==> src/rtl/ram_bist.sv <==
// March-style BIST for a 32x32 synchronous RAM: writes an address-derived pattern, then reads back and compares.
// Optional second pass with the inverted pattern when RAM_BIST_INV_PASS_EN is defined.
module ram_bist (
    input  logic        clk,
    input  logic        rst_n,
    input  logic        start,
    input  logic [31:0] seed,
    output logic        ena,
    output logic        wena,
    output logic [4:0]  addr,
    output logic [31:0] data_in,
    input  logic [31:0] data_out,
    output logic        busy,
    output logic        done,
    output logic        pass,
    output logic [5:0]  err_cnt,
    output logic [4:0]  first_err_addr
);

    // state   | meaning
    // IDLE    | waiting for start, RAM interface quiet
    // WRITE   | one pattern word written per cycle, addr 0..31
    // RD_ADDR | read address presented to the RAM
    // RD_CMP  | RAM read data compared against the expected word
    // DONE    | results held, start restarts the test
    typedef enum logic [2:0] {
        IDLE    = 3'd0,
        WRITE   = 3'd1,
        RD_ADDR = 3'd2,
        RD_CMP  = 3'd3,
        DONE    = 3'd4
    } state_t;

    state_t      state, state_nxt;
    logic [31:0] seed_q, seed_nxt;
    logic        ena_nxt, wena_nxt, busy_nxt, done_nxt, pass_nxt;
    logic [4:0]  addr_nxt, fea_nxt;
    logic [31:0] data_in_nxt;
    logic [5:0]  err_nxt;
    logic [31:0] exp_word;
    logic [31:0] wr_word_next;
    logic        mismatch;

`ifdef RAM_BIST_INV_PASS_EN
    logic inv, inv_nxt;

    always_comb begin
        exp_word     = (seed_q + {27'd0, addr} + 32'd1) ^ {32{inv}};
        wr_word_next = (seed_q + {27'd0, addr} + 32'd2) ^ {32{inv}};
    end
`else
    always_comb begin
        exp_word     = seed_q + {27'd0, addr} + 32'd1;
        wr_word_next = seed_q + {27'd0, addr} + 32'd2;
    end
`endif

    assign mismatch = (data_out != exp_word);

    always_comb begin
        state_nxt   = state;
        seed_nxt    = seed_q;
        ena_nxt     = ena;
        wena_nxt    = wena;
        addr_nxt    = addr;
        data_in_nxt = data_in;
        busy_nxt    = busy;
        done_nxt    = done;
        pass_nxt    = pass;
        err_nxt     = err_cnt;
        fea_nxt     = first_err_addr;
`ifdef RAM_BIST_INV_PASS_EN
        inv_nxt     = inv;
`endif
        case (state)
            IDLE, DONE: begin
                if (start) begin
                    state_nxt   = WRITE;
                    seed_nxt    = seed;
                    ena_nxt     = 1'b1;
                    wena_nxt    = 1'b1;
                    addr_nxt    = 5'd0;
                    data_in_nxt = seed + 32'd1;
                    busy_nxt    = 1'b1;
                    done_nxt    = 1'b0;
                    pass_nxt    = 1'b0;
                    err_nxt     = 6'd0;
                    fea_nxt     = 5'd0;
`ifdef RAM_BIST_INV_PASS_EN
                    inv_nxt     = 1'b0;
`endif
                end
            end
            WRITE: begin
                if (addr == 5'd31) begin
                    state_nxt   = RD_ADDR;
                    wena_nxt    = 1'b0;
                    addr_nxt    = 5'd0;
                    data_in_nxt = 32'd0;
                end else begin
                    addr_nxt    = addr + 5'd1;
                    data_in_nxt = wr_word_next;
                end
            end
            RD_ADDR: begin
                state_nxt = RD_CMP;
            end
            RD_CMP: begin
                if (mismatch) begin
                    err_nxt = (err_cnt == 6'd32) ? 6'd32 : err_cnt + 6'd1;
                    if (err_cnt == 6'd0)
                        fea_nxt = addr;
                end
                if (addr != 5'd31) begin
                    state_nxt = RD_ADDR;
                    addr_nxt  = addr + 5'd1;
`ifdef RAM_BIST_INV_PASS_EN
                end else if (!inv) begin
                    // second pass: rewrite the array with the complemented pattern
                    state_nxt   = WRITE;
                    inv_nxt     = 1'b1;
                    wena_nxt    = 1'b1;
                    addr_nxt    = 5'd0;
                    data_in_nxt = ~(seed_q + 32'd1);
`endif
                end else begin
                    state_nxt   = DONE;
                    ena_nxt     = 1'b0;
                    wena_nxt    = 1'b0;
                    addr_nxt    = 5'd0;
                    data_in_nxt = 32'd0;
                    busy_nxt    = 1'b0;
                    done_nxt    = 1'b1;
                    pass_nxt    = (err_nxt == 6'd0);
                end
            end
            default: begin
                state_nxt   = IDLE;
                ena_nxt     = 1'b0;
                wena_nxt    = 1'b0;
                addr_nxt    = 5'd0;
                data_in_nxt = 32'd0;
                busy_nxt    = 1'b0;
                done_nxt    = 1'b0;
            end
        endcase
    end

    always_ff @(posedge clk or negedge rst_n) begin
        if (!rst_n) begin
            state          <= IDLE;
            seed_q         <= 32'd0;
            ena            <= 1'b0;
            wena           <= 1'b0;
            addr           <= 5'd0;
            data_in        <= 32'd0;
            busy           <= 1'b0;
            done           <= 1'b0;
            pass           <= 1'b0;
            err_cnt        <= 6'd0;
            first_err_addr <= 5'd0;
`ifdef RAM_BIST_INV_PASS_EN
            inv            <= 1'b0;
`endif
        end else begin
            state          <= state_nxt;
            seed_q         <= seed_nxt;
            ena            <= ena_nxt;
            wena           <= wena_nxt;
            addr           <= addr_nxt;
            data_in        <= data_in_nxt;
            busy           <= busy_nxt;
            done           <= done_nxt;
            pass           <= pass_nxt;
            err_cnt        <= err_nxt;
            first_err_addr <= fea_nxt;
`ifdef RAM_BIST_INV_PASS_EN
            inv            <= inv_nxt;
`endif
        end
    end

endmodule

==> config.mk <==
export PLATFORM = asap7
export DESIGN_NAME = ram_bist
export DESIGN_NICKNAME = d
export VERILOG_FILES = /design/src/rtl/ram_bist.sv
export SDC_FILE = /design/constraint.sdc
export NUM_CORES = 1
export LEC_CHECK = 0
export ABC_AREA = 1
export BUFFER_PORTS_ARGS = -buffer_cell BUFx2_ASAP7_75t_R
export CAP_MARGIN = 25
export CORE_MARGIN = 1
export CORE_UTILIZATION = 60
export CORNER = TC
export CTS_BUF_LIST = BUFx4_ASAP7_75t_R BUFx8_ASAP7_75t_R
export DETAILED_ROUTE_END_ITERATION = 16
export PLACE_DENSITY = 0.82
export SLEW_MARGIN = 15
export SYNTH_ARGS = -nofsm -noshare
export SYNTH_HDL_FRONTEND = slang
export SYNTH_SLANG_ARGS = --single-unit
==> constraint.sdc <==
# times in ps, capacitances in fF
create_clock -name clk -period 1050 [get_ports clk]
set_input_delay 105 -clock clk [delete_from_list [all_inputs] [get_ports clk]]
set_output_delay 105 -clock clk [all_outputs]
set_load 3 [all_outputs]
==> reports/qor.txt, run 1 <==
Total CTS buffers: 9
Yosys warnings: 1
Post_cts resized: 0
Post-route setup TNS: 0 ps
Drt first pass iters: 4
Simple-gate share of the synthesized area: 37.21%
Tightest Pin Transition: 218.1 ps
Sequential share of the synthesized area: 23.28%
Mapped Cells: 1,171
N_diodes: 0
First-pass GRT wire length: 4857 um
Post-Place Cells: 1,452
Max Buffers Root-to-Sink: 2
Initial Util: 61.09%
CP Class: register to register
Multi-input logic area: 96.93 um^2
Register Area: 32.98 um^2
DRT iter0 DRCs: 183
Post-CTS Setup Inserts: 0
Length of routed wiring on M2: 1165 um
Largest net degree at the start of global routing: 68
Clock transition at the registers of the reported paths: 30 ps
Via density: 7.127
Critical path required time: 1099 ps
Clk sink count: 87
Synthesized area per cell: 0.1210 um^2
# H-tree levels: 3
Slew margin rel.: 31.85%
Cell taking the most area after synthesis: DFFASRHQNx1
Period utilization: 63.88%
# fillers: 1,296
Final Skew: 5.084 ps
Die Y: 17.37 um
Worst-path fanout max: 6
Port Buf Inserts: 119
Area of the die: 301.5 um^2
Vias in the first global route: 9,522
R2R setup slack: 379 ps
Worst Path Arrival: 720 ps
Top Metal Used: M5
DRC Markers: 0
Via Count: 10,462
Total gr overflow: 0
Skew-Pair Late Insertion Delay: 68 ps
M4 WL: 460 um
Main combinational cell family by area after synthesis: simple AND/OR/NAND/NOR gates
Unique masters post-synth: 40
DR WL/cell: 2.122 um
VDD IR max: 2221 uV
Cell row count: 56
Pwr Density: 6163 nW/um^2
Nets: 1,419
Hold_buf cts: 0
Synth area leaders: DFFASRHQNx1 (23%), NOR2x1 (9.8%), XOR2x2 (8.2%)
Maxcap violations: 0
FMAX: 1.491 GHz
GRT Util Overall: 12.63%
Share of cells above drive strength 1: 27.06%
Compound-cell area share of the yosys netlist: 19.40%
Top cell type's share of synthesized area: 23.28%
Seq cells post-synth: 87
DP Wirelength: 2611 um
Fin crit period: 670.7 ps
Final Hold Viols: 0
CTS tree: done
Die Wd: 17.37 um
RSZ-0062 raised after global routing: false
Hold Crit Class: primary input to asynchronous set/reset pin
Core Area: 231.9 um^2
Adder-Cell Fraction of Synth Area: 0.1441%
Mapped cell area: 141.7 um^2
RePlAce Congestion: 0.6296
Critical Path End Type: register
Routed WL: 3115 um
Final Setup Violations: 0
CP startpoint kind: register
Post-synthesis xor/xnor area fraction: 11.67%
Pins Over Slew Limit: 0
Num ports: 120
DR WL M3: 1418 um
Clock Tree Root: BUFx4
Layout area overhead: 10.11%
Status: finished clean
Static leakage: 102.7 nW
Post-DRT Antenna Nets: 0
Layout Cells excl Fill: 1,468
## routing by layer
metal	GRT usage [%]	up-vias
M7	0	-
M6	0	0
M5	2.295	0
M4	3.295	69
M3	23.43	737
M2	32.94	5625
M1	-	4031
## layout by cell type, fill, tap and decap left out, drive strengths merged
cell type,Yosys,final
AOI22,17,17
XOR2,73,73
AO32,3,3
NAND2,125,125
TIEHI,1,87
AO22,4,4
NAND3,44,44
OAI21,55,55
BUF,39,132
DFFASRHQN,87,87
AOI21,51,51
AND3,50,50
OR3,18,18
NOR3,27,27
AO21,85,85
AND4,10,10
OR2,1,1
CKINVDC,0,1
OR4,3,3
FA,1,1
NOR2,177,177
OA211,2,2
AND5,6,6
AND2,37,37
INV,185,190
OA22,1,1
OAI22,4,4
XNOR2,30,30
OR5,2,2
OA21,33,33
## path summary, 6_finish.rpt
| path | start | to | cells after the start |
|---|---|---|---|
| worst max-delay path | addr[1] | first_err_addr[1] | 19 |
| worst min-delay path | rst_n | data_in[31] | 1 |
| worst max register to register | addr[1] | first_err_addr[1] | 19 |
| worst min register to register | first_err_addr[4] | first_err_addr[4] | 1 |
| max in group asynchronous | rst_n | err_cnt[0] | 2 |
| min in group clk | first_err_addr[4] | first_err_addr[4] | 1 |
## power breakdown
| group | internal (mW) | switching [mW] |
|---|---|---|
| clock | 0.0217 | 0.0375 |
| combinational | 0.284 | 0.405 |
| sequential | 0.155 | 0.0578 |
| total | 0.461 | 0.501 |
## through the flow
step	area (um^2)	worst slack (ps)	hold slack [ps]	utilization (%)	total power, mW
final	156.0	379.3	33.94	67.27	0.9612
after CTS	156.0	379.3	34.61	67.27	0.9598
after floorplan	145.4	436.3	54.77	-	0.8158
after global placement	154.1	389.8	56.20	66.47	0.8924
after global routing	156.0	344.4	32.76	67.27	0.9987
after detailed placement	154.1	380.0	56.73	66.47	0.8997
## layout make-up
| type | count | area share, % |
|---|---|---|
| multi-input combinational | 859 | 62.14 |
| sequential | 87 | 21.14 |
| timing repair buffer | 122 | 5.739 |
| inverter | 185 | 5.263 |
| tie | 87 | 2.440 |
| tap | 112 | 2.094 |
| clock buffer | 10 | 0.7011 |
| clock inverter | 6 | 0.4767 |
## critical path: stages, from the launching register on
cell	delay (ps)
DFFASRHQNx1	94
INVx1	47
FAx1	72
INVx1	37
NAND2x1	37
NOR2x2	27
NAND2x2	21
NOR2x1	22
INVx1	28
NOR3x2	26
NAND3x1	26
XNOR2x2	42
NAND2x1	15
NOR2x1	17
NAND3x2	30
NOR2x2	17
OR3x2	42
NOR2x2	22
NAND2x1	15
OAI21x1	9
## state kept, by name, indices dropped and copies added, names as in the netlist
| name | count |
|---|---|
| data_in | 32 |
| busy | 1 |
| seed_q | 32 |
| first_err_addr | 5 |
| state | 3 |
| wena | 1 |
| err_cnt | 6 |
| addr | 5 |
| pass | 1 |
| done | 1 |
## synthesized netlist by cell type
cell,n
BUFx2,30
AO32x1,3
INVx2,2
AO22x1,4
OA211x2,2
NAND2x1,106
NOR2x1,158
XOR2x2,72
OA22x2,1
OAI22x1,4
OR3x1,17
OR2x2,1
NAND3x1,41
AND4x1,10
AND3x2,2
NAND2x2,19
AND2x4,1
TIEHIx1,1
INVx4,2
NAND3x2,3
OA21x2,33
NOR3x1,22
OR3x2,1
INVx1,181
AND3x1,48
DFFASRHQNx1,87
AO21x1,85
AOI21x1,51
BUFx6f,9
AND5x1,6
OAI21x1,55
AOI22x1,17
AND2x2,36
OR4x1,3
FAx1,1
NOR2x2,19
XOR2x1,1
XNOR2x2,30
OR5x1,2
NOR3x2,5
## logic make-up after synthesis
family	count (synthesis)
AND/OR/NAND/NOR	500
AO/OA/AOI/OAI	255
buffers and inverters	224
XOR/XNOR	103
flip-flops	87
adder cells (fa/ha/maj)	1
other	1
No activity file was read; power rests on OpenSTA's default activity.
==> run 2, diff against run 1 <==
==> constraint.sdc (replaced) <==
# times in ps, capacitances in fF
create_clock -name clk -period 680 [get_ports clk]
set_input_delay 68 -clock clk [delete_from_list [all_inputs] [get_ports clk]]
set_output_delay 68 -clock clk [all_outputs]
set_load 3 [all_outputs]
==> reports/qor.txt, run 2 (same netlist as run 1, synthesis figures left out) <==
Status: finished clean
# H-tree levels: 3
CP bufs+invs: 1
R2R Path End: first_err_addr[2]
Final Worst Setup Slack: 42.44 ps
RSZ-0062 raised after global routing: false
Via density: 7.211
Critical Path End Type: register
Most common cell after layout, fill and taps aside: INVx1
Delay of the slowest critical-path stage: 88 ps
Share of cells above drive strength 1: 27.55%
# fillers: 1,272
DRT iter0 DRCs: 230
Beginning of the critical path: seed_q[1]
CP Class: register to register
Via Count: 10,651
Post-route setup TNS: 0 ps
Hold Crit Class: primary input to asynchronous set/reset pin
CP max-delay cell: DFFASRHQNx1
DR WL/cell: 2.137 um
Period utilization: 93.76%
Fin crit period: 637.6 ps
Total CTS buffers: 9
Multi-input logic area: 96.93 um^2
N_diodes: 0
Clk sink count: 87
Most frequent cells in the layout: INVx1 (181), NOR2x1 (158), BUFx2 (119)
DRC Markers: 0
CP Cell Sequence: INVx1 -> FAx1 -> NOR2x1 -> NAND3x1 -> AOI21x1 -> XOR2x2 -> NOR2x1 -> NAND2x2 -> NOR2x1 -> NAND2x1 -> NOR3x1 -> XOR2x2 -> NAND2x2 -> NOR2x2 -> NAND3x2 -> NOR2x2 -> OR3x2 -> NOR2x2 -> NAND2x1 -> OAI21x1
Tightest Pin Transition: 208.0 ps
VDD IR max: 4644 uV
Worst r2r src: seed_q[1]
Routed WL: 3157 um
Register Area: 32.98 um^2
RePlAce Congestion: 0.6080
Largest net degree at the start of global routing: 68
Clock transition at the registers of the reported paths: 32 ps
Total gr overflow: 0
Port Buf Inserts: 119
Final Setup Violations: 0
Post-DRT Antenna Nets: 0
Drt first pass iters: 4
CP top delay family: simple AND/OR/NAND/NOR gates
Worst-path fanout max: 6
Die Y: 17.37 um
Critical path required time: 730 ps
Nets: 1,428
Reg2reg path depth: 20
Skew-Pair Late Insertion Delay: 69 ps
Die Wd: 17.37 um
Initial Util: 61.09%
Biggest regs: data_in: 32 flops, seed_q: 32 flops, err_cnt: 6 flops
Layout area overhead: 10.87%
Post-CTS Setup Inserts: 0
Clock Tree Root: BUFx4
CP startpoint kind: register
First-pass GRT wire length: 4940 um
Area of the die: 301.5 um^2
FMAX: 1.568 GHz
Cell row count: 56
Maxcap violations: 0
Core Area: 231.9 um^2
R2R setup slack: 42 ps
Pwr Density: 9583 nW/um^2
Num ports: 120
Pins Over Slew Limit: 0
Place WS: 44.78 ps
Slew margin rel.: 34.99%
CTS tree: done
Worst Path Arrival: 688 ps
DP Wirelength: 2653 um
Final Skew: 6.274 ps
Final Hold Viols: 0
Static leakage: 104.0 nW
Vias in the first global route: 9,635
Max Buffers Root-to-Sink: 2
GRT Util Overall: 12.83%
WHS: 16.76 ps
## run 2: changes by cell type in the layout (fill, tap and decap cells not counted)
cell          previous run  this run
BUFx2                  118       119
BUFx3                    4        11
BUFx6f                   0         1
CKINVDCx5p33             0         1
CKINVDCx6p67             1         0
CKINVDCx8                0         1
INVx2                    3         2
INVx3                    3         2
INVx5                    0         2
INVx6                    1         0
## run 2: worst max-delay path by stage
stage,to,depth (start not counted)
2_1_floorplan,first_err_addr[1],20
3_3_place_gp,first_err_addr[2],19
3_5_place_dp,first_err_addr[3],19
4_1_cts,first_err_addr[1],19
5_1_grt,first_err_addr[2],19
6_report,first_err_addr[2],20
## run 2: power breakdown
group | switching [mW] | total, mW | leakage, nW | internal, mW
combinational | 0.641 | 1.09 | 87.5 | 0.451
sequential | 0.0782 | 0.317 | 14.4 | 0.238
clock | 0.0618 | 0.0964 | 2.07 | 0.0346
total | 0.781 | 1.51 | 104 | 0.724
## run 2: worst reg2reg max path: cells and delay by family (launching register included)
kind                     cells  stage delay, ps
adder cells (fa/ha/maj)      1              48
flip-flops                   1              88
XOR/XNOR                     2              83
AO/OA/AOI/OAI                2              27
buffers and inverters        1              25
AND/OR/NAND/NOR             14             349
## run 2: layout make-up
class / count / area share, %
multi-input combinational: 859 / 61.72
sequential: 87 / 21.00
timing repair buffer: 131 / 6.229
inverter: 185 / 5.227
tie: 87 / 2.423
tap: 112 / 2.079
clock buffer: 10 / 0.6962
clock inverter: 6 / 0.6313
## run 2: repair_timing
| action | CTS | global route |
|---|---|---|
| hold endpoints to repair | 0 | 5 |
| hold buffers | 0 | 1 |
| gates resized for setup | 0 | 0 |
## run 2: through the flow
step	cells	area, um^2	utilization, %	power, mW
2_1_floorplan	1257	145.4	-	1.260
3_3_place_gp	1460	154.9	66.80	1.392
3_5_place_dp	1460	154.9	66.80	1.403
4_1_cts	1476	157.0	67.70	1.500
5_1_grt	1477	157.1	67.73	1.562
6_report	1477	157.1	67.73	1.505
## run 2: metal layers
metal	GRT usage [%]	wire length, um	vias up
M7	0	0	-
M5	2.537	82	0
M3	24.14	1444	795
M2	32.38	1151	5730
M1	-	-	4049
M4	3.931	480	77
M6	0	0	0
==> run 3, diff against run 2 <==
--- a/config.mk
+++ b/config.mk
@@ -5,7 +5,6 @@
 export SDC_FILE = /design/constraint.sdc
 export NUM_CORES = 1
 export LEC_CHECK = 0
-export ABC_AREA = 1
 export BUFFER_PORTS_ARGS = -buffer_cell BUFx2_ASAP7_75t_R
 export CAP_MARGIN = 25
 export CORE_MARGIN = 1
==> reports/qor.txt, run 3 <==
Comb power frac: 72.9%
Delay of the slowest critical-path stage: 66 ps
Total CTS buffers: 9
Clk network pwr share: 6.3%
Initial Util: 61.37%
Switching power of the nets: 626.6 uW
Synthesized area per cell: 0.1323 um^2
RePlAce Congestion: 0.6237
VDD IR max: 2915 uV
Fin area: 144.1 um^2
Clock transition at the registers of the reported paths: 29 ps
Pwr Density: 9810 nW/um^2
Core Area: 207.9 um^2
Area of the die: 274.9 um^2
Placed instance area: 142.5 um^2
Hold_buf cts: 0
Mapped Cells: 964
Post-Place Cells: 1,260
CP startpoint kind: register
Layout area overhead: 12.93%
Via density: 7.925
Skew-Pair Late Insertion Delay: 67 ps
Biggest regs: data_in: 32 flops, seed_q: 32 flops, err_cnt: 6 flops
Most common cell after layout, fill and taps aside: BUFx2
GRT Max-Usage Layer: M2
Port Buf Inserts: 119
Layout Cells excl Fill: 1,276
Clock Tree Root: BUFx4
M2 Use GR: 31.42%
Cell row count: 53
Die Y: 16.58 um
Post-CTS Setup Inserts: 0
Total gr overflow: 0
Pins Over Slew Limit: 0
CP max-delay cell: OR4x2
Switching share of power: 44.34%
First-pass GRT wire length: 4571 um
DRT iter0 DRCs: 367
Most frequent cells in the layout: BUFx2 (118), XNOR2x2 (97), DFFASRHQNx1 (87), TIEHIx1 (87), INVx1 (79)
Final Setup Violations: 0
Fin crit period: 667.5 ps
Top cell type's share of synthesized area: 25.85%
Status: finished clean
FMAX: 1.498 GHz
Critical Path End Type: register
Pint: 786.5 uW
Clk sink count: 87
Seq pwr share: 20.9%
Synth Flop Type: DFFASRHQNx1
M4 Use GR: 2.983%
Seq cells post-synth: 87
CP Cell Sequence: INVx1 -> FAx1 -> BUFx3 -> MAJx2 -> MAJx2 -> XNOR2x2 -> AND3x1 -> AND5x1 -> AND3x1 -> AND4x1 -> XNOR2x2 -> OR5x1 -> OR4x2 -> NAND3x1 -> AO21x1
Yosys warnings: 1
Hold Crit Class: primary input to asynchronous set/reset pin
Static leakage: 101.2 nW
Maxcap violations: 0
Critical path required time: 729 ps
Via Count: 10,112
Mapped cell area: 127.6 um^2
Unique masters post-synth: 41
Routing usage on M3: 25.26%
Routed WL: 2984 um
RSZ-0062 raised after global routing: false
Die Wd: 16.58 um
Period utilization: 98.16%
Worst Path Arrival: 716 ps
Tightest Pin Transition: 255.2 ps
Ys async rst share: 100.0%
Post-DRT Antenna Nets: 0
Post-route setup TNS: 0 ps
Final Hold Viols: 0
Nets: 1,233
N_diodes: 0
CTS tree: done
R2R setup slack: 12 ps
Share of cells above drive strength 1: 40.00%
Post_cts resized: 0
DRC Markers: 0
Slew margin rel.: 20.25%
Sequential share of the synthesized area: 25.85%
Top post-synthesis cells by count: XNOR2x2 (97), DFFASRHQNx1 (87), INVx1 (79)
DR WL/cell: 2.339 um
Vias in the first global route: 8,921
Drt first pass iters: 5
# H-tree levels: 3
Max Buffers Root-to-Sink: 2
Cell taking the most area after synthesis: DFFASRHQNx1
Final Skew: 5.380 ps
DP Wirelength: 2419 um
GRT Util Overall: 12.85%
Num ports: 120
Count leader, synth: XNOR2x2
CP Class: register to register
Largest net degree at the start of global routing: 62
Worst-path fanout max: 10
Synth area leaders: DFFASRHQNx1 (26%), XNOR2x2 (12%), XOR2x2 (7.3%)
run 3: changes by cell type after synthesis, moves of 27 or more:
cell / before / now
NAND2x1: 106 / 46
OR3x1: 17 / 47
INVx1: 181 / 79
XNOR2x2: 30 / 97
OAI21x1: 55 / 14
NAND3x1: 41 / 9
AO221x1: 0 / 30
OR4x1: 3 / 30
NOR2x1: 158 / 65
AOI21x1: 51 / 12
run 3: worst max-delay path: cells and delay by family, from the launching register on:
| kind | cells | cell delay (ps) |
|---|---|---|
| AO/OA/AOI/OAI | 1 | 25 |
| adder cells (fa/ha/maj) | 3 | 95 |
| buffers and inverters | 2 | 59 |
| AND/OR/NAND/NOR | 7 | 324 |
| XOR/XNOR | 2 | 76 |
| flip-flops | 1 | 66 |
run 3: kinds of logic (layout without fill, tap and decap cells):
family          after synthesis  in the layout  synth area share, %
simple gates                377            377                28.35
compound gates              207            207                19.69
xor+xnor                    156            156                19.62
buf+inv                     133            253                6.080
flops                        87             87                25.85
fa+ha+maj                     3              3               0.3657
other cells                   1             87              0.03429
run 3: per-stage QoR:
stage                     total power, mW  hold WS, ps  utilization, %  setup WS (ps)
after global placement              1.307        68.79           68.39          20.76
final                               1.413        7.360           69.31          12.48
after CTS                           1.405        13.48           69.30          8.920
after floorplan                     1.147        46.84               -          8.516
after global routing                1.458        6.915           69.31         0.2779
after detailed placement            1.318        69.39           68.53          13.95
run 3: cell type report:
class | count | area [um^2]
tie | 87 | 3.805
sequential | 87 | 32.98
multi-input combinational | 743 | 86.81
clock inverter | 5 | 0.3937
inverter | 79 | 3.455
clock buffer | 11 | 1.196
tap | 106 | 3.091
fill | 1143 | 63.80
timing repair buffer | 158 | 12.33
run 3: worst paths after layout:
| check | startpoint | endpoint | depth (start not counted) |
|---|---|---|---|
| hold / removal | rst_n | seed_q[22] | 1 |
| min in group clk | seed[31] | seed_q[31] | 2 |
| setup reg to reg | addr[1] | first_err_addr[0] | 15 |
| setup / recovery | addr[1] | first_err_addr[0] | 15 |
| max in group asynchronous | rst_n | first_err_addr[0] | 2 |
| hold reg to reg | wena | wena | 2 |
run 3: metal layers:
metal / wire [um] / part of all wire (%) / vias to the layer above
M1: - / - / 3728
M7: 0 / 0 / -
M4: 378 / 13 / 93
M2: 1081 / 36 / 5462
M6: 0 / 0 / 0
M5: 88 / 2.9 / 0
M3: 1436 / 48 / 829
run 3: power by group through the flow:
stage               sequential (mW)  clock, mW  combinational, mW
global placement              0.298          0               1.01
CTS                           0.294     0.0887               1.02
global route                  0.299     0.0936               1.07
detailed placement            0.299          0               1.02
finish                        0.295     0.0884               1.03
floorplan                     0.288          0              0.859
